Note: the PDK is modified. The flow below ran on IHP SG13G2 with a modified .lib file, in which the cells' delays, pin capacitances and power were randomly rescaled. The results are therefore not those of the original IHP SG13G2. The other PDK files (.lef, .gds, wire RC) are unchanged.

`src/rtl/first_nios2_sysid_pkg.sv`:
```
// Shared types and constants for the first_nios2 system-ID boot checker.
package first_nios2_sysid_pkg;

  localparam int unsigned DATA_W = 32;
  localparam int unsigned CNT_W  = 8;

  localparam logic SYSID_ADDR_ID = 1'b0;
  localparam logic SYSID_ADDR_TS = 1'b1;

  typedef enum logic [2:0] {
    ST_IDLE,
    ST_REQ_ID,
    ST_WAIT_ID,
    ST_REQ_TS,
    ST_WAIT_TS,
    ST_DONE
  } state_e;

  typedef struct packed {
    logic id_match;
    logic ts_match;
    logic timeout_err;
    logic pass;
  } result_t;

endpackage

```
`src/rtl/first_nios2_sysid_rd_timer.sv`:
```
// Per-transaction watchdog: counts cycles spent in a request/wait phase and
// flags expiry one cycle ahead so the FSM leaves on the expiring edge.
module first_nios2_sysid_rd_timer
  import first_nios2_sysid_pkg::*;
#(
  parameter int unsigned TIMEOUT_CYCLES = 255
) (
  input  logic clock,
  input  logic reset,
  input  logic clear,
  input  logic enable,
  output logic expired_c
);

  localparam int unsigned CMP_W = CNT_W + 1;

  logic [CNT_W-1:0] count_q;

  // Expires when this cycle is the TIMEOUT_CYCLES-th one since clear.
  assign expired_c = enable &&
                     ((CMP_W'(count_q) + CMP_W'(1)) >= CMP_W'(TIMEOUT_CYCLES));

  always_ff @(posedge clock) begin
    if (reset) begin
      count_q <= '0;
    end else if (clear) begin
      count_q <= '0;
    end else if (enable && !expired_c) begin
      count_q <= count_q + CNT_W'(1);
    end
  end

endmodule

```
`config.mk`:
```
export PLATFORM = ihp-sg13g2
export DESIGN_NAME = first_nios2_sysid_rd_timer
export DESIGN_NICKNAME = d
export VERILOG_FILES = /design/src/rtl/first_nios2_sysid_pkg.sv /design/src/rtl/first_nios2_sysid_rd_timer.sv
export SDC_FILE = /design/constraint.sdc
export NUM_CORES = 1
export LEC_CHECK = 0
export ABC_AREA = 0
export BUFFER_PORTS_ARGS = -buffer_cell sg13g2_buf_4
export CELL_PAD_IN_SITES_DETAIL_PLACEMENT = 0
export CELL_PAD_IN_SITES_GLOBAL_PLACEMENT = 1
export CORE_AREA = 25 25 88 91
export CTS_BUF_LIST = sg13g2_buf_4 sg13g2_buf_8
export DETAILED_ROUTE_END_ITERATION = 10
export DIE_AREA = 0 0 113 116
export GPL_TIMING_DRIVEN = 0
export LIB_FILES = /design/modified/sg13g2_stdcell_typ_1p20V_25C.lib
export PLACE_DENSITY = 0.53
export SYNTH_ARGS = -nofsm -noshare
export SYNTH_HDL_FRONTEND = slang
export SYNTH_SLANG_ARGS = --single-unit
```
`constraint.sdc`:
```
create_clock -name clock -period 1.4 [get_ports clock]
set_input_delay 0.07 -clock clock [delete_from_list [all_inputs] [get_ports clock]]
set_output_delay 0.07 -clock clock [all_outputs]
set_load 0.1 [all_outputs]
```
`ihp-sg13g2_excerpts/config.mk`:
```
# From ihp-sg13g2/config.mk (excerpt)
# A value set with ?= is a default, which the design's own settings replace.
export DONT_USE_CELLS += \
sg13g2_lgcp_1 \
sg13g2_sighold \
sg13g2_slgcp_1 \
sg13g2_dfrbp_2
export CORE_MARGIN ?= 17.5
export PLACE_DENSITY ?= 0.65
export MIN_ROUTING_LAYER    ?= Metal2
export MAX_ROUTING_LAYER    ?= Metal5
```
`ihp-sg13g2_excerpts/tech.lef`:
```
# From ihp-sg13g2/lef/sg13g2_tech.lef (excerpt)
LAYER Metal2
  TYPE ROUTING ;
  DIRECTION VERTICAL ;
  PITCH 0.48 ;
  WIDTH 0.20 ;
END Metal2
LAYER Metal3
  TYPE ROUTING ;
  DIRECTION HORIZONTAL ;
  PITCH 0.42 ;
  WIDTH 0.20 ;
END Metal3
LAYER Metal4
  TYPE ROUTING ;
  DIRECTION VERTICAL ;
  PITCH 0.48 ;
  WIDTH 0.20 ;
END Metal4
LAYER Metal5
  TYPE ROUTING ;
  DIRECTION HORIZONTAL ;
  PITCH 0.42 ;
  WIDTH 0.20 ;
END Metal5
# From ihp-sg13g2/lef/sg13g2_stdcell.lef (excerpt)
SITE CoreSite
  CLASS CORE ;
  SIZE 0.48 BY 3.78 ;
END CoreSite
```
`ihp-sg13g2_excerpts/setRC.tcl`:
```
# From ihp-sg13g2/setRC.tcl (excerpt)
# kohm/um and pF/um, for estimates until the routed wires are extracted.
set_layer_rc -layer Metal2 -resistance 2.53519E-03 -capacitance 1.69121E-04
set_layer_rc -layer Metal3 -resistance 1.54329E-03 -capacitance 1.82832E-04
set_layer_rc -layer Metal4 -resistance 6.31424E-04 -capacitance 1.66454E-04
set_layer_rc -layer Metal5 -resistance 6.84051E-04 -capacitance 8.57431E-05
set_wire_rc -signal -resistance 2.07259E-03 -capacitance 1.73072E-04
set_wire_rc -clock -resistance 2.48603E-03 -capacitance 1.44812E-04
```
`ihp-sg13g2_excerpts/modified/cells.lib`:
```
/* modified .lib (not the original values) */
/* An excerpt, not the whole library; the values are the modified ones that the flow read. Cells:
   for some kinds of gate, the type with the most total area after synthesis (run 1). Some cells of
   the worst setup path after layout (run 1) are included. Some of that path's arcs have their delay
   table, with only the index points near the path's slews and loads. The other tables are samples,
   cut to their first index points. Other cells, attributes and tables are omitted. */
/* /design/modified/sg13g2_stdcell_typ_1p20V_25C.lib (modified) */
library (sg13g2_stdcell_typ_1p20V_25C) {
  delay_model : table_lookup;
  capacitive_load_unit (1,pf);
  leakage_power_unit : "1pW";
  time_unit : "1ns";
  voltage_unit : "1V";
  nom_voltage : 1.2;
  power_lut_template (POWER_7x7ds1) {
    variable_1 : input_transition_time;
    variable_2 : total_output_net_capacitance;
  }
  lu_table_template (TIMING_DELAY_7x7ds1) {
    variable_1 : input_net_transition;
    variable_2 : total_output_net_capacitance;
  }
  power_lut_template (passive_POWER_7x1ds1) {
    variable_1 : input_transition_time;
  }
  cell (sg13g2_a21oi_1) {
    area : 9.072;
    cell_leakage_power : 64.1071;
    pin (Y) {
      direction : "output";
      function : "!((A1*A2)+B1)";
      max_capacitance : 0.3;
      timing () {
        related_pin : "A1";
        timing_sense : negative_unate;
        timing_type : combinational;
        cell_rise (TIMING_DELAY_7x7ds1) {
          index_1 ("0.0186, 0.0966, 0.174");
          index_2 ("0.001, 0.0234");
          values ( \
            "0.0881912, 0.335962", \
            "0.136578, 0.396985", \
            "0.163065, 0.44829" \
          );
        }
      }
      internal_power () {
        related_pin : "B1";
        rise_power (POWER_7x7ds1) {
          index_1 ("0.0186, 0.0966, 0.174");
          index_2 ("0.001, 0.0234, 0.039");
          values ( \
            "0.00240321, 0.0028827, 0.00283847", \
            "0.00233951, 0.00261601, 0.00266748", \
            "0.00250454, 0.00253398, 0.00259774" \
          );
        }
      }
    }
    pin (A1) {
      direction : "input";
      capacitance : 0.00301392;
      rise_capacitance : 0.00298592;
      fall_capacitance : 0.00304192;
    }
    pin (A2) {
      direction : "input";
      capacitance : 0.00304949;
      rise_capacitance : 0.00309582;
      fall_capacitance : 0.00300316;
    }
    pin (B1) {
      direction : "input";
      capacitance : 0.00287829;
      rise_capacitance : 0.0029488;
      fall_capacitance : 0.00280779;
    }
  }
  cell (sg13g2_and3_1) {
    area : 12.7008;
    pin (X) {
      direction : "output";
      function : "(A*B*C)";
      max_capacitance : 0.3;
      timing () {
        related_pin : "C";
        timing_sense : positive_unate;
        timing_type : combinational;
        cell_rise (TIMING_DELAY_7x7ds1) {
          index_1 ("0.0186, 0.0966");
          index_2 ("0.001, 0.0234");
          values ( \
            "0.154449, 0.267486", \
            "0.198, 0.312017" \
          );
        }
      }
    }
    pin (A) {
      direction : "input";
      capacitance : 0.00263715;
      rise_capacitance : 0.00262974;
      fall_capacitance : 0.00264454;
    }
    pin (B) {
      direction : "input";
      capacitance : 0.00261499;
      rise_capacitance : 0.00265879;
      fall_capacitance : 0.00257118;
    }
    pin (C) {
      direction : "input";
      capacitance : 0.00262338;
      rise_capacitance : 0.00267967;
      fall_capacitance : 0.00256708;
    }
  }
  cell (sg13g2_and4_1) {
    area : 14.5152;
    cell_leakage_power : 86.5881;
    pin (X) {
      direction : "output";
      function : "(A*B*C*D)";
      max_capacitance : 0.3;
      internal_power () {
        related_pin : "D";
        rise_power (POWER_7x7ds1) {
          index_1 ("0.0186, 0.0966");
          index_2 ("0.001, 0.0234");
          values ( \
            "0.0179657, 0.0183886", \
            "0.0176164, 0.0181481" \
          );
        }
      }
    }
    pin (A) {
      direction : "input";
      capacitance : 0.00246456;
      rise_capacitance : 0.00245066;
      fall_capacitance : 0.00247847;
    }
    pin (B) {
      direction : "input";
      capacitance : 0.00259562;
      rise_capacitance : 0.00263147;
      fall_capacitance : 0.00255976;
    }
    pin (C) {
      direction : "input";
      capacitance : 0.00259084;
      rise_capacitance : 0.00263637;
      fall_capacitance : 0.00254531;
    }
    pin (D) {
      direction : "input";
      capacitance : 0.00259912;
      rise_capacitance : 0.00265446;
      fall_capacitance : 0.00254376;
    }
  }
  cell (sg13g2_buf_4) {
    area : 14.5152;
    pin (X) {
      direction : "output";
      function : "A";
      max_capacitance : 1.2;
      timing () {
        related_pin : "A";
        timing_sense : positive_unate;
        timing_type : combinational;
        cell_rise (TIMING_DELAY_7x7ds1) {
          index_1 ("0.0186, 0.0966, 0.174");
          index_2 ("0.001, 0.0936");
          values ( \
            "0.0921215, 0.190414", \
            "0.146331, 0.24616", \
            "0.18469, 0.287734" \
          );
        }
      }
    }
    pin (A) {
      direction : "input";
      capacitance : 0.00288768;
      rise_capacitance : 0.00301018;
      fall_capacitance : 0.00276519;
    }
  }
  cell (sg13g2_buf_8) {
    area : 23.5872;
    cell_leakage_power : 484.883;
    pin (X) {
      direction : "output";
      function : "A";
      max_capacitance : 2.4;
      timing () {
        related_pin : "A";
        timing_sense : positive_unate;
        timing_type : combinational;
        cell_rise (TIMING_DELAY_7x7ds1) {
          index_1 ("0.0186, 0.0966");
          index_2 ("0.001, 0.1872, 0.312");
          values ( \
            "0.0726315, 0.167324, 0.224351", \
            "0.121782, 0.218004, 0.274837" \
          );
        }
      }
    }
    pin (A) {
      direction : "input";
      capacitance : 0.00668131;
      rise_capacitance : 0.0067929;
      fall_capacitance : 0.00656972;
    }
  }
  cell (sg13g2_dfrbpq_1) {
    area : 48.9888;
    cell_leakage_power : 250.153;
    pin (Q) {
      direction : "output";
      function : "IQ";
      max_capacitance : 0.3;
    }
    pin (CLK) {
      direction : "input";
      capacitance : 0.00221574;
      rise_capacitance : 0.00237548;
      fall_capacitance : 0.00202938;
      internal_power () {
        rise_power (passive_POWER_7x1ds1) {
          index_1 ("0.0186, 0.0966");
          values ( \
            "0.0157969, 0.0152445" \
          );
        }
      }
    }
    pin (D) {
      direction : "input";
      capacitance : 0.0011357;
      rise_capacitance : 0.00112762;
      fall_capacitance : 0.00114378;
    }
    pin (RESET_B) {
      direction : "input";
      capacitance : 0.00406933;
      rise_capacitance : 0.00407727;
      fall_capacitance : 0.0040627;
    }
    ff (IQ,IQN) {
      clear : "RESET_B'";
      clocked_on : "CLK";
      next_state : "D";
    }
  }
  cell (sg13g2_dfrbpq_2) {
    area : 50.8032;
    pin (Q) {
      direction : "output";
      function : "IQ";
      max_capacitance : 0.6;
      timing () {
        related_pin : "CLK";
        timing_sense : non_unate;
        timing_type : rising_edge;
        cell_rise (TIMING_DELAY_7x7ds1) {
          index_1 ("0.0186, 0.0966");
          index_2 ("0.001, 0.0468");
          values ( \
            "0.267966, 0.382792", \
            "0.328045, 0.442856" \
          );
        }
      }
    }
    pin (CLK) {
      direction : "input";
      capacitance : 0.00222325;
      rise_capacitance : 0.00238326;
      fall_capacitance : 0.00203657;
    }
    pin (D) {
      direction : "input";
      capacitance : 0.00113862;
      rise_capacitance : 0.00113066;
      fall_capacitance : 0.00114659;
    }
    pin (RESET_B) {
      direction : "input";
      capacitance : 0.00410458;
      rise_capacitance : 0.00411286;
      fall_capacitance : 0.00409767;
    }
    ff (IQ,IQN) {
      clear : "RESET_B'";
      clocked_on : "CLK";
      next_state : "D";
    }
  }
  cell (sg13g2_inv_1) {
    area : 5.4432;
    cell_leakage_power : 28.3514;
    pin (Y) {
      direction : "output";
      function : "!(A)";
      max_capacitance : 0.3;
      timing () {
        related_pin : "A";
        timing_sense : negative_unate;
        timing_type : combinational;
        cell_rise (TIMING_DELAY_7x7ds1) {
          index_1 ("0.0186, 0.0966, 0.174");
          index_2 ("0.001, 0.0234, 0.039");
          values ( \
            "0.0236494, 0.0976314, 0.147358", \
            "0.0458084, 0.146486, 0.198193", \
            "0.0568782, 0.185185, 0.242923" \
          );
        }
      }
    }
    pin (A) {
      direction : "input";
      capacitance : 0.00338359;
      rise_capacitance : 0.00344466;
      fall_capacitance : 0.00332254;
    }
  }
  cell (sg13g2_mux2_1) {
    area : 18.144;
    cell_leakage_power : 123.169;
    pin (X) {
      direction : "output";
      function : "(!S*A0)+(S*A1)";
      max_capacitance : 0.3;
      timing () {
        related_pin : "A0";
        timing_sense : positive_unate;
        timing_type : combinational;
        cell_rise (TIMING_DELAY_7x7ds1) {
          index_1 ("0.0186, 0.0966");
          index_2 ("0.001, 0.0234");
          values ( \
            "0.0948702, 0.179673", \
            "0.137516, 0.222718" \
          );
        }
      }
    }
    pin (A0) {
      direction : "input";
      capacitance : 0.00314202;
      rise_capacitance : 0.00319;
      fall_capacitance : 0.00309403;
    }
    pin (A1) {
      direction : "input";
      capacitance : 0.00325961;
      rise_capacitance : 0.0033074;
      fall_capacitance : 0.00321182;
    }
    pin (S) {
      direction : "input";
      capacitance : 0.00570685;
      rise_capacitance : 0.00575915;
      fall_capacitance : 0.00565455;
    }
  }
  cell (sg13g2_nand3_1) {
    area : 9.072;
    cell_leakage_power : 46.2079;
    pin (Y) {
      direction : "output";
      function : "!(A*B*C)";
      max_capacitance : 0.3;
      timing () {
        related_pin : "A";
        timing_sense : negative_unate;
        timing_type : combinational;
        cell_rise (TIMING_DELAY_7x7ds1) {
          index_1 ("0.0186, 0.0966");
          index_2 ("0.001, 0.0234, 0.039");
          values ( \
            "0.0438078, 0.152852, 0.22679", \
            "0.0842931, 0.226349, 0.302665" \
          );
        }
      }
    }
    pin (A) {
      direction : "input";
      capacitance : 0.00273578;
      rise_capacitance : 0.00276995;
      fall_capacitance : 0.00270161;
    }
    pin (B) {
      direction : "input";
      capacitance : 0.00285902;
      rise_capacitance : 0.00295916;
      fall_capacitance : 0.00275887;
    }
    pin (C) {
      direction : "input";
      capacitance : 0.00283021;
      rise_capacitance : 0.00294524;
      fall_capacitance : 0.00271519;
    }
  }
  cell (sg13g2_nor3_1) {
    area : 9.072;
    cell_leakage_power : 58.9521;
    pin (Y) {
      direction : "output";
      function : "!(A+B+C)";
      max_capacitance : 0.3;
      timing () {
        related_pin : "A";
        timing_sense : negative_unate;
        timing_type : combinational;
        cell_rise (TIMING_DELAY_7x7ds1) {
          index_1 ("0.0186, 0.0966");
          index_2 ("0.001, 0.0234");
          values ( \
            "0.120524, 0.432695", \
            "0.160674, 0.475685" \
          );
        }
      }
    }
    pin (A) {
      direction : "input";
      capacitance : 0.00264966;
      rise_capacitance : 0.00261371;
      fall_capacitance : 0.0026856;
    }
    pin (B) {
      direction : "input";
      capacitance : 0.00265959;
      rise_capacitance : 0.00265113;
      fall_capacitance : 0.00266805;
    }
    pin (C) {
      direction : "input";
      capacitance : 0.00255091;
      rise_capacitance : 0.00261904;
      fall_capacitance : 0.00248278;
    }
  }
  cell (sg13g2_o21ai_1) {
    area : 9.072;
    cell_leakage_power : 63.32;
    pin (Y) {
      direction : "output";
      function : "!((A1+A2)*B1)";
      max_capacitance : 0.3;
      timing () {
        related_pin : "A1";
        timing_sense : negative_unate;
        timing_type : combinational;
        cell_rise (TIMING_DELAY_7x7ds1) {
          index_1 ("0.0186, 0.0966");
          index_2 ("0.001, 0.0234, 0.039");
          values ( \
            "0.127667, 0.427128, 0.632179", \
            "0.182115, 0.489021, 0.694614" \
          );
        }
      }
    }
    pin (A1) {
      direction : "input";
      capacitance : 0.00387728;
      rise_capacitance : 0.00398381;
      fall_capacitance : 0.00377076;
    }
    pin (A2) {
      direction : "input";
      capacitance : 0.00384169;
      rise_capacitance : 0.00405667;
      fall_capacitance : 0.00362671;
    }
    pin (B1) {
      direction : "input";
      capacitance : 0.00369107;
      rise_capacitance : 0.00379456;
      fall_capacitance : 0.00358759;
    }
  }
  cell (sg13g2_or2_1) {
    area : 9.072;
    cell_leakage_power : 51.7028;
    pin (X) {
      direction : "output";
      function : "(A+B)";
      max_capacitance : 0.3;
      timing () {
        related_pin : "A";
        timing_sense : positive_unate;
        timing_type : combinational;
        cell_rise (TIMING_DELAY_7x7ds1) {
          index_1 ("0.0186, 0.0966");
          index_2 ("0.001, 0.0234, 0.039");
          values ( \
            "0.0698947, 0.151703, 0.20556", \
            "0.115978, 0.198435, 0.252357" \
          );
        }
      }
    }
    pin (A) {
      direction : "input";
      capacitance : 0.00274031;
      rise_capacitance : 0.00272982;
      fall_capacitance : 0.00275079;
    }
    pin (B) {
      direction : "input";
      capacitance : 0.0025498;
      rise_capacitance : 0.00260735;
      fall_capacitance : 0.00249225;
    }
  }
  cell (sg13g2_tiehi) {
    area : 7.2576;
    cell_leakage_power : 36.5816;
    pin (L_HI) {
      direction : "output";
      function : "1";
    }
  }
}
```
# results with the modified .lib
-- After elaboration in Yosys (flattened, before gate mapping)
Index checks and enable logic that the tools add are counted.
- reduce and logical (&&, ||, !) cells: 4
- magnitude comparators: 1
- add/sub/neg operators: 2
- operators with widths (operator ; count):
    $add A8 B1 Y9 const B ; 1
    $ge A9 B8 Y1 const B ; 1
    $add A8 B1 Y8 const B ; 1
    $logic_and A1 B1 Y1 ; 2
    $reduce_or A2 Y1 ; 1
    $logic_not A1 Y1 ; 1
- input port bits: 4
- flip-flop bits (word level): 8
- logic and storage cells: 8
- output and inout port bits: 1

-- Longest topological paths before layout
Gate-level depths: netlist (run 1).
- word-level depth: 5
- gate-level depth with buffers: 4
- mapped depth without buffers: 3

-- Least setup slack after synthesis (run 1)
No wires, ideal clock.
- kind: register -> output
- from: register count_q[6]
- to: output port expired_c
- cell stages (with the launch flop): 3
- setup slack: 0.065 ns
- buffers on the path: 0
- data arrival time: 1.265 ns
- required time: 1.330 ns
- cells stage by stage: dfrbpq_1 -> and4_1 -> and3_1
- cells in the longest elaborated chain, start to end: 3
- RTL lines (element ; RTL line ; text):
    start, declared ; first_nios2_sysid_rd_timer.sv:17 ; logic [CNT_W-1:0] count_q;
    start signal, assigned ; first_nios2_sysid_rd_timer.sv:29 ; count_q <= count_q + CNT_W'(1);
    $add A8 B1 Y9 ; first_nios2_sysid_rd_timer.sv:21 ; ((CMP_W'(count_q) + CMP_W'(1)) >= CMP_W'(TIMEOUT_CYCLES));
    $ge A9 B8 Y1 ; first_nios2_sysid_rd_timer.sv:21 ;
    $logic_and A1 B1 Y1 ; first_nios2_sysid_rd_timer.sv:20 ; assign expired_c = enable &&
    end, declared ; first_nios2_sysid_rd_timer.sv:12 ; output logic expired_c
No other way between the ends.

-- Final worst setup path (run 1)
- from: register count_q[4]
- to: output port expired_c
The elaborated chain is that of the path after synthesis.

-- Cells and area after synthesis (run 1), for the excerpt's cell types
- cells by type (cell ; count ; area (µm²)):
    dfrbpq_1 ; 8 ; 391.9
    a21oi_1 ; 10 ; 90.7
    and4_1 ; 3 ; 43.5
    and3_1 ; 3 ; 38.1
    mux2_1 ; 2 ; 36.3
    nand3_1 ; 3 ; 27.2
    nor3_1 ; 3 ; 27.2
    buf_8 ; 1 ; 23.6
    inv_1 ; 3 ; 16.3
    buf_4 ; 1 ; 14.5
    o21ai_1 ; 1 ; 9.1
    or2_1 ; 1 ; 9.1
    tiehi ; 1 ; 7.3
    other types (6) ; 10 ; 90.7
    total ; 50 ; 825.6

-- Cell delays on the worst setup path of the routed design (run 1)
Loads are pin plus wire capacitance. Wire resistance can move a delay away from a plain table lookup.
- kind: register -> output
- launch clock arrival: 0.2098 ns
- arc by arc (cell ; timing arc ; transitions ; wire delay to the input (ns) ; input transition (ns) ; fanout ; load (pF) ; arc delay (ns) ; arrival at the output (ns)):
    dfrbpq_2 ; CLK->Q ; rise->rise ; 0.0000 ; 0.0434 ; 4 ; 0.0150 ; 0.3221 ; 0.5319
    and3_1 ; C->X ; rise->rise ; 0.0002 ; 0.0698 ; 1 ; 0.0036 ; 0.1960 ; 0.7281
    buf_4 ; A->X ; rise->rise ; 0.0000 ; 0.0520 ; 7 ; 0.0356 ; 0.1520 ; 0.8801
    and3_1 ; C->X ; rise->rise ; 0.0006 ; 0.0667 ; 1 ; 0.0083 ; 0.2182 ; 1.0989
    buf_8 ; A->X ; rise->rise ; 0.0001 ; 0.0772 ; 1 ; 0.1031 ; 0.1610 ; 1.2600
- data arrival time: 1.2617 ns
- required time: 1.3300 ns
- setup slack: 0.0683 ns

# results with the modified .lib
==> qor_table.md, run 1 <==
| Step | Metric | Reported |
|:---|:---|:---|
| die | Effective utilization at floorplan | 20.6% |
| clocking | Num CTS Buffers | 3 |
| layout | Area growth, synth to finish | 31.0% |
| clocking | Clock Sink Count | 8 |
| timing | Setup Viol. Count Final | 0 |
| worst setup path | Data arrival time of the critical path | 1.26 ns |
| outcome | Run status | finished clean |
| worst setup path | Type of the worst setup path | flop to output pin |
| worst setup path | Data required time of the worst path | 1.33 ns |
| worst setup path | Start point of the critical path | count_q[4]$_SDFFE_PP0P_ |
| synthesis | Number of standard cells after synthesis | 50 |
| worst setup path | Number of cells on the worst reg-to-reg path | 4 |
| layout | ANT cells | 0 |
| worst setup path | Critical Path End Type | output pin |
| clocking | Number of levels the H-tree was split into | 1 |
| worst setup path | Capturing point of the worst reg2reg path | count_q[0]$_SDFFE_PP0P_ |
| layout | Most frequent standard cell in the layout excluding fill and tap cells | sg13g2_buf_1 |
| worst setup path | Maximum fanout encountered on the critical timing path | 7 |
| worst setup path | Most used cell, CP | sg13g2_and3_1 |
| die | Number of rows created at floorplan | 17 |
| detailed routing | Number of design rule violations left after detail routing | 0 |
| layout | Total number of nets in the final design | 80 |
| layout | Fraction of final layout cells with drive strength greater than 1 | 25.7% |
| worst setup path | Highest cell delay on the worst timing path | 0.32 ns |
| clocking | Number of buffers between clock root and the deepest sink | 2 |
| grt | GR Util All Layers | 1.67% |
| synthesis | Part of the Yosys area used for sequential elements | 47.5% |
| layout | Final cell area excluding filler cells | 1080 um^2 |
| placement | I/O Buffers | 4 |
| layout | Flip-flop count of the largest register after layout | 8 |
| layout | End-of-flow core utilization | 27.0% |
| worst setup path | Critical Path End | expired_c |
| timing | Max-slew violation count | 0 |
| grt | Overflow left after global routing | 0 |
| placement | Weighted congestion at the end of routability-driven global placement | 0.462 |
| synthesis | Mean cell area of the mapped netlist | 16.5 um^2 |
| grt | Pin count of the biggest net entering global routing | 8 |
| pwr | PwrDens | 572 nW/um^2 |
| grt | Via count of the first global-routing pass | 395 |
| detailed routing | Detailed-route wire length per cell | 19.5 um |
| layout | Top flop regs | count_q (8) |
| clocking | Worst-skew pair later-pin latency | 0.21 ns |
| job | Max Cap Violations | 0 |
| timing | Normalized max-slew margin | 90.0% |
| detailed routing | Detailed-route vias per instance | 5.54 |
| pwr | Worst supply voltage drop on vdd | 1600 uV |
| synthesis | Count of cell types in the netlist | 19 |
| die | Placeable Area | 4010 um^2 |
| clocking | Clock slew at the register clock pins of the worst setup and hold paths | 0.04 ns |
| detailed routing | Via total after detailed routing | 410 |
| detailed routing | Iteration count of the initial detailed-routing pass | 4 |
| layout | Register with the most flip-flops | count_q |
| worst setup path | Startpoint of the most critical register-to-register path | count_q[1]$_SDFFE_PP0P_ |
| die | Die Width | 113 um |
| die | Vertical die dimension | 116 um |
| detailed routing | DRC violation total after the first TritonRoute iteration | 20 |
| timing | Pins over their fanout limit | 0 |
| layout | Fillers | 291 |
| timing | Pin slew with the least headroom to its limit | 0.252 ns |
| timing | Max Clock Freq | 0.751 GHz |
| worst setup path | Critical-path cell with the highest stage delay | sg13g2_dfrbpq_2 |
| die | Area of the die | 13,100 um^2 |
| worst setup path | Register-to-Register Setup Slack | 0.09 ns |
| pwr | Standby leakage power | 0.115 uW |
| timing | Skew final | 0.00202 ns |
| worst setup path | Chain of cells forming the critical path | and3_1, buf_4, and3_1, buf_8 |
| die | I/O pin total | 5 |
| placement | Standard cell area after detailed placement | 934 um^2 |
| synthesis | Flip-flop and latch count after synthesis | 8 |
| synthesis | Post-synthesis instance area | 826 um^2 |
| timing | Final hold viol count | 0 |
| timing | RSZ-0062 raised after global routing | true |
| die | Well-Tap Cells | 0 |
| worst setup path | Startpoint class of the critical path | flop |
| grt | Wire length of the first global-routing pass | 2240 um |
| placement | Detailed Place HPWL | 1020 um |
| layout | Most frequent cells in the layout | sg13g2_buf_1, sg13g2_a21oi_1, sg13g2_dfrbpq_2, sg13g2_tiehi, sg13g2_buf_4 |
| detailed routing | Aggregate routed wire length | 1440 um |
| detailed routing | DRT antenna net count | 0 |
| min path | Worst min-delay path class | primary input to flop |
| timing | Min cycle time layout | 1.33 ns |
| clocking | Number of buffers added to fix hold violations after cts | 0 |
| timing | Share of the clock period used by the worst path after layout | 95.1% |
| timing | Hold Worst Slack | 0.245 ns |
| grt | Antenna violations before repair | 0 |
| synthesis | Count of yosys warnings during synthesis | 1 |
| clocking | TritonCTS clock tree | built |
| clocking | Master cell of the clock root buffer | sg13g2_buf_4 |
-- logic make-up after synthesis --
logic type,after synthesis,share of synthesized area (%)
multiplexers,2,4.40
AO/OA/AOI/OAI,12,13.6
buffers and inverters,6,7.47
flip-flops,8,47.5
other,1,0.879
AND/OR/NAND/NOR,21,26.2
-- critical path: cells and delay by family, from the launching register on --
family | cells | cell delay (ns)
buffers and inverters | 2 | 0.31
DFF | 1 | 0.32
and+or+nand+nor | 2 | 0.42
-- worst min path at each step --
stage / slack [ns] / from / cells past startpoint / to
floorplan: 0.32 / enable / 2 / count_q[1]$_SDFFE_PP0P_
global placement: 0.47 / enable / 3 / count_q[1]$_SDFFE_PP0P_
detailed placement: 0.47 / enable / 3 / count_q[1]$_SDFFE_PP0P_
CTS: 0.23 / enable / 3 / count_q[1]$_SDFFE_PP0P_
global route: 0.26 / enable / 3 / count_q[1]$_SDFFE_PP0P_
finish: 0.25 / enable / 3 / count_q[1]$_SDFFE_PP0P_
-- power breakdown --
part,switching [uW],total (uW),internal [uW]
Clock,42.4,152,110
Combinational,8.76,18.5,9.73
Sequential,1.60,448,446
-- Yosys cell counts --
master | instances | area (um^2)
sg13g2_nor3_1 | 3 | 27.2
sg13g2_or2_1 | 1 | 9.07
sg13g2_dfrbpq_1 | 8 | 392
sg13g2_a21oi_1 | 10 | 90.7
sg13g2_tiehi | 1 | 7.26
sg13g2_and4_1 | 3 | 43.5
sg13g2_nand4_1 | 2 | 21.8
sg13g2_buf_4 | 1 | 14.5
sg13g2_nand3_1 | 3 | 27.2
sg13g2_buf_8 | 1 | 23.6
sg13g2_mux2_1 | 2 | 36.3
sg13g2_nand2_1 | 1 | 7.26
sg13g2_and3_1 | 3 | 38.1
sg13g2_inv_1 | 3 | 16.3
sg13g2_o21ai_1 | 1 | 9.07
sg13g2_nor2_1 | 2 | 14.5
sg13g2_and2_1 | 3 | 27.2
sg13g2_buf_1 | 1 | 7.26
sg13g2_a21o_1 | 1 | 12.7
-- metal layers --
metal	wire (um)	global-route usage [%]
Metal5	0	0
Metal4	18	0
Metal3	667	3.14
Metal2	756	3.55
-- stage by stage --
step / setup TNS (ns) / total power [uW] / std cells / worst slack [ns]
after floorplan: 0 / 459 / 57 / 0.0646
after detailed placement: -0.0153 / 469 / 61 / -0.0153
after global routing: -0.000961 / 637 / 74 / -0.000961
after CTS: 0 / 622 / 67 / 0.00134
after global placement: -0.0183 / 469 / 61 / -0.0162
final: 0 / 619 / 74 / 0.0683
-- area by class of cell --
| cell class | count | area [um^2] | share of cell area [%] |
|---|---|---|---|
| timing repair buffer | 14 | 140 | 12.9 |
| multi-input combinational | 35 | 372 | 34.4 |
| sequential | 8 | 406 | 37.6 |
| buffer | 3 | 45.4 | 4.19 |
| clock buffer | 3 | 43.5 | 4.03 |
| tie | 8 | 58.1 | 5.37 |
| inverter | 3 | 16.3 | 1.51 |
-- repair_timing --
action                                  CTS  global route
pin swaps                                 1             5
setup buffers                             3             7
endpoints found under the setup margin    3             6
gates resized for setup                   5             6
No activity file was read; power rests on OpenSTA's default activity.
==> run 2, diff against run 1 <==
--- a/config.mk
+++ b/config.mk
@@ -13,7 +13,6 @@
 export CTS_BUF_LIST = sg13g2_buf_4 sg13g2_buf_8
 export DETAILED_ROUTE_END_ITERATION = 10
 export DIE_AREA = 0 0 113 116
-export GPL_TIMING_DRIVEN = 0
 export LIB_FILES = /design/modified/sg13g2_stdcell_typ_1p20V_25C.lib
 export PLACE_DENSITY = 0.53
 export SYNTH_ARGS = -nofsm -noshare
# results with the modified .lib
==> qor_table.md, run 2 (synthesized netlist as in run 1, its figures left out) <==
| Step | Metric | Reported | Delta |
|:---|:---|:---|:---|
| clocking | Worst-skew pair later-pin latency | 0.21 ns | about the same |
| worst setup path | Critical path depth | 4 | unchanged |
| die | I/O pin total | 5 | unchanged |
| worst setup path | Maximum fanout encountered on the critical timing path | 5 | -2 |
| detailed routing | Metal4 wirelength from detailed routing | 16 um | -11% |
| worst setup path | Data required time of the worst path | 1.43 ns | +0.10 ns |
| outcome | Run status | finished clean |  |
| timing | Normalized max-slew margin | 91.0% | +0.99 points |
| worst setup path | Startpoint of the most critical register-to-register path | count_q[1]$_SDFFE_PP0P_ |  |
| layout | End-of-flow core utilization | 26.9% | -0.090 points |
| placement | I/O Buffers | 4 | unchanged |
| pwr | PwrDens | 575 nW/um^2 | +0.43% |
| layout | Top flop regs | count_q (8) |  |
| detailed routing | Detailed-route wire length per cell | 18.9 um | -2.8% |
| clocking | Number of buffers added to fix hold violations after cts | 0 | unchanged |
| layout | Footprint of the multi-input gates | 379 um^2 | +2.0% |
| worst setup path | Data arrival time of the critical path | 1.37 ns | +0.11 ns |
| grt | Overflow left after global routing | 0 | unchanged |
| detailed routing | DRC violation total after the first TritonRoute iteration | 17 | -15% |
| detailed routing | Aggregate routed wire length | 1460 um | +1.1% |
| job | Max Cap Violations | 0 | unchanged |
| worst setup path | Critical-path cell with the highest stage delay | sg13g2_dfrbpq_2 |  |
| layout | Most frequent standard cell in the layout excluding fill and tap cells | sg13g2_buf_1 |  |
| layout | ANT cells | 0 | unchanged |
| die | Die Width | 113 um | unchanged |
| min path | Hold endpoint | count_q[1]$_SDFFE_PP0P_ |  |
| timing | Share of the clock period used by the worst path after layout | 96.0% | +0.86 points |
| worst setup path | Register-to-Register Setup Slack | 0.06 ns | -0.03 ns |
| timing | Pins over their fanout limit | 0 | unchanged |
| grt | Wire length of the first global-routing pass | 2350 um | +5.1% |
| detailed routing | Metal3 wire length | 691 um | +3.6% |
| layout | Area growth, synth to finish | 30.5% |  |
| worst setup path | Highest cell delay on the worst timing path | 0.34 ns | +0.02 ns |
| clocking | Clock slew at the register clock pins of the worst setup and hold paths | 0.05 ns | about the same |
| min path | Cell depth of the worst min-delay path | 3 | unchanged |
| timing | Max Clock Freq | 0.744 GHz | -0.90% |
| layout | Most frequent cells in the layout | sg13g2_buf_1, sg13g2_a21oi_1, sg13g2_tiehi |  |
| die | Placeable Area | 4010 um^2 | unchanged |
| grt | Via count of the first global-routing pass | 422 | +6.8% |
| clocking | TritonCTS clock tree | built |  |
| worst setup path | Type of the worst setup path | flop to flop |  |
| worst setup path | Startpoint class of the critical path | flop |  |
| detailed routing | Via total after detailed routing | 431 | +5.1% |
| pwr | Standby leakage power | 0.116 uW | +0.67% |
| layout | Register with the most flip-flops | count_q |  |
| layout | Fillers | 285 | -2.1% |
| timing | Setup Viol. Count Final | 0 | unchanged |
| die | Well-Tap Cells | 0 | unchanged |
| timing | Skew final | 0.00209 ns | +0.0000705 ns |
| detailed routing | Number of design rule violations left after detail routing | 0 | unchanged |
| placement | Weighted congestion at the end of routability-driven global placement | 0.469 | +1.6% |
| timing | Pin slew with the least headroom to its limit | 0.227 ns | -0.0248 ns |
| die | Area of the die | 13,100 um^2 | unchanged |
| pwr | Worst supply voltage drop on vdd | 9100 uV | +470% |
| detailed routing | Iteration count of the initial detailed-routing pass | 4 | unchanged |
| worst setup path | Capturing point of the worst reg2reg path | count_q[0]$_SDFFE_PP0P_ |  |
| worst setup path | Crit-path leading delay family | flip-flops |  |
| timing | Sum of negative setup slack | 0 ns | unchanged |
| grt | GR Util All Layers | 1.75% | +0.078 points |
| clocking | Clock Sink Count | 8 | unchanged |
| die | Number of rows created at floorplan | 17 | unchanged |
| clocking | Number of levels the H-tree was split into | 1 | unchanged |
| timing | Final hold viol count | 0 | unchanged |
| worst setup path | Number of cells on the worst reg-to-reg path | 4 | unchanged |
| grt | Pin count of the biggest net entering global routing | 8 | unchanged |
| worst setup path | Count of buffering cells on the critical path with inverters included | 1 | -1 |
| detailed routing | Routed Metal2 length | 749 um | -0.93% |
| clocking | Number of buffers between clock root and the deepest sink | 2 | unchanged |
| min path | Worst min-delay path class | primary input to flop |  |
| layout | Fraction of final layout cells with drive strength greater than 1 | 19.5% | -6.2 points |
| clocking | Master cell of the clock root buffer | sg13g2_buf_4 |  |
| clocking | Num CTS Buffers | 3 | unchanged |
| timing | Max-slew violation count | 0 | unchanged |
| placement | Detailed Place HPWL | 1100 um | +8.7% |
| detailed routing | Detailed-route vias per instance | 5.60 | +1.0% |
| die | Effective utilization at floorplan | 20.6% | unchanged |
| grt | Antenna violations before repair | 0 | unchanged |
| layout | Total number of nets in the final design | 83 | +3.8% |
| layout | Sequential Area | 397 um^2 | -2.2% |
| worst setup path | Chain of cells forming the critical path | and4_2, buf_1, a21oi_1, mux2_1 |  |
| layout | Flip-flop count of the largest register after layout | 8 | unchanged |
| worst setup path | Critical Path End Type | flop |  |
| timing | RSZ-0062 raised after global routing | true |  |
| min path | Worst hold start | enable |  |
| detailed routing | DRT antenna net count | 0 | unchanged |
| die | Vertical die dimension | 116 um | unchanged |
| timing | Min cycle time layout | 1.34 ns | +0.0121 ns |
==> run 2: cell count changes in the layout (fill, tap and decap cells not counted), moves of 2 or more <==
cell / previous run / this run
sg13g2_buf_1: 11 / 16
sg13g2_dfrbpq_1: 0 / 5
sg13g2_dfrbpq_2: 8 / 3
sg13g2_and3_1: 3 / 1
sg13g2_and3_2: 0 / 2
==> run 2: layer usage <==
metal   GRT usage [%]  vias up  share of wire (%)
Metal5              0        -                  0
Metal4              0        0                1.1
Metal1              -      234                  -
Metal3           3.53        8                 47
Metal2           3.41      189                 51
==> run 2: what timing repair did <==
item,4_1_cts,5_1_grt
cloned,0,0
pin swaps,1,6
setup buffers,1,6
gates resized for setup,2,7
setup endpoints to repair,2,7
==> run 2: final cells by class <==
| class | instances | share of cell area (%) |
|---|---|---|
| Sequential cell | 8 | 36.9 |
| Multi-Input combinational cell | 35 | 35.2 |
| Timing Repair Buffer | 20 | 17.0 |
| Tie cell | 8 | 5.39 |
| Clock buffer | 3 | 4.04 |
| Inverter | 3 | 1.52 |
==> run 2: per-stage QoR <==
step | area [um^2] | std cells | worst slack, ns | hold slack (ns) | power (uW)
floorplan | 876 | 57 | 0.0646 | 0.318 | 459
global placement | 954 | 67 | 0.0507 | 0.501 | 468
detailed placement | 954 | 67 | 0.00157 | 0.479 | 469
CTS | 1010 | 71 | 0.00419 | 0.250 | 621
global route | 1080 | 77 | -0.0240 | 0.261 | 634
finish | 1080 | 77 | 0.0562 | 0.216 | 619
==> run 2: worst max-delay path by stage <==
stage                                  from                      end  slack [ns]
finish              count_q[1]$_SDFFE_PP0P_  count_q[0]$_SDFFE_PP0P_        0.06
global route        count_q[1]$_SDFFE_PP0P_  count_q[0]$_SDFFE_PP0P_       -0.02
CTS                 count_q[1]$_SDFFE_PP0P_                expired_c       0.004
detailed placement  count_q[1]$_SDFFE_PP0P_  count_q[7]$_SDFFE_PP0P_       0.002
global placement    count_q[0]$_SDFFE_PP0P_  count_q[7]$_SDFFE_PP0P_        0.05
floorplan           count_q[6]$_SDFFE_PP0P_                expired_c        0.06
==> run 2: tightest hold or removal path, delay by kind of cell <==
kind,cells,cell delay [ns]
compound gates,1,0.14
buf+inv,1,0.09
simple gates,1,0.07
==> run 2: report_power, final <==
| part | internal (uW) | switching (uW) | total (uW) |
|---|---|---|---|
| clock | 110 | 45.1 | 155 |
| sequential | 445 | 1.23 | 446 |
| combinational | 9.49 | 8.39 | 17.9 |
| total | 564 | 54.7 | 619 |
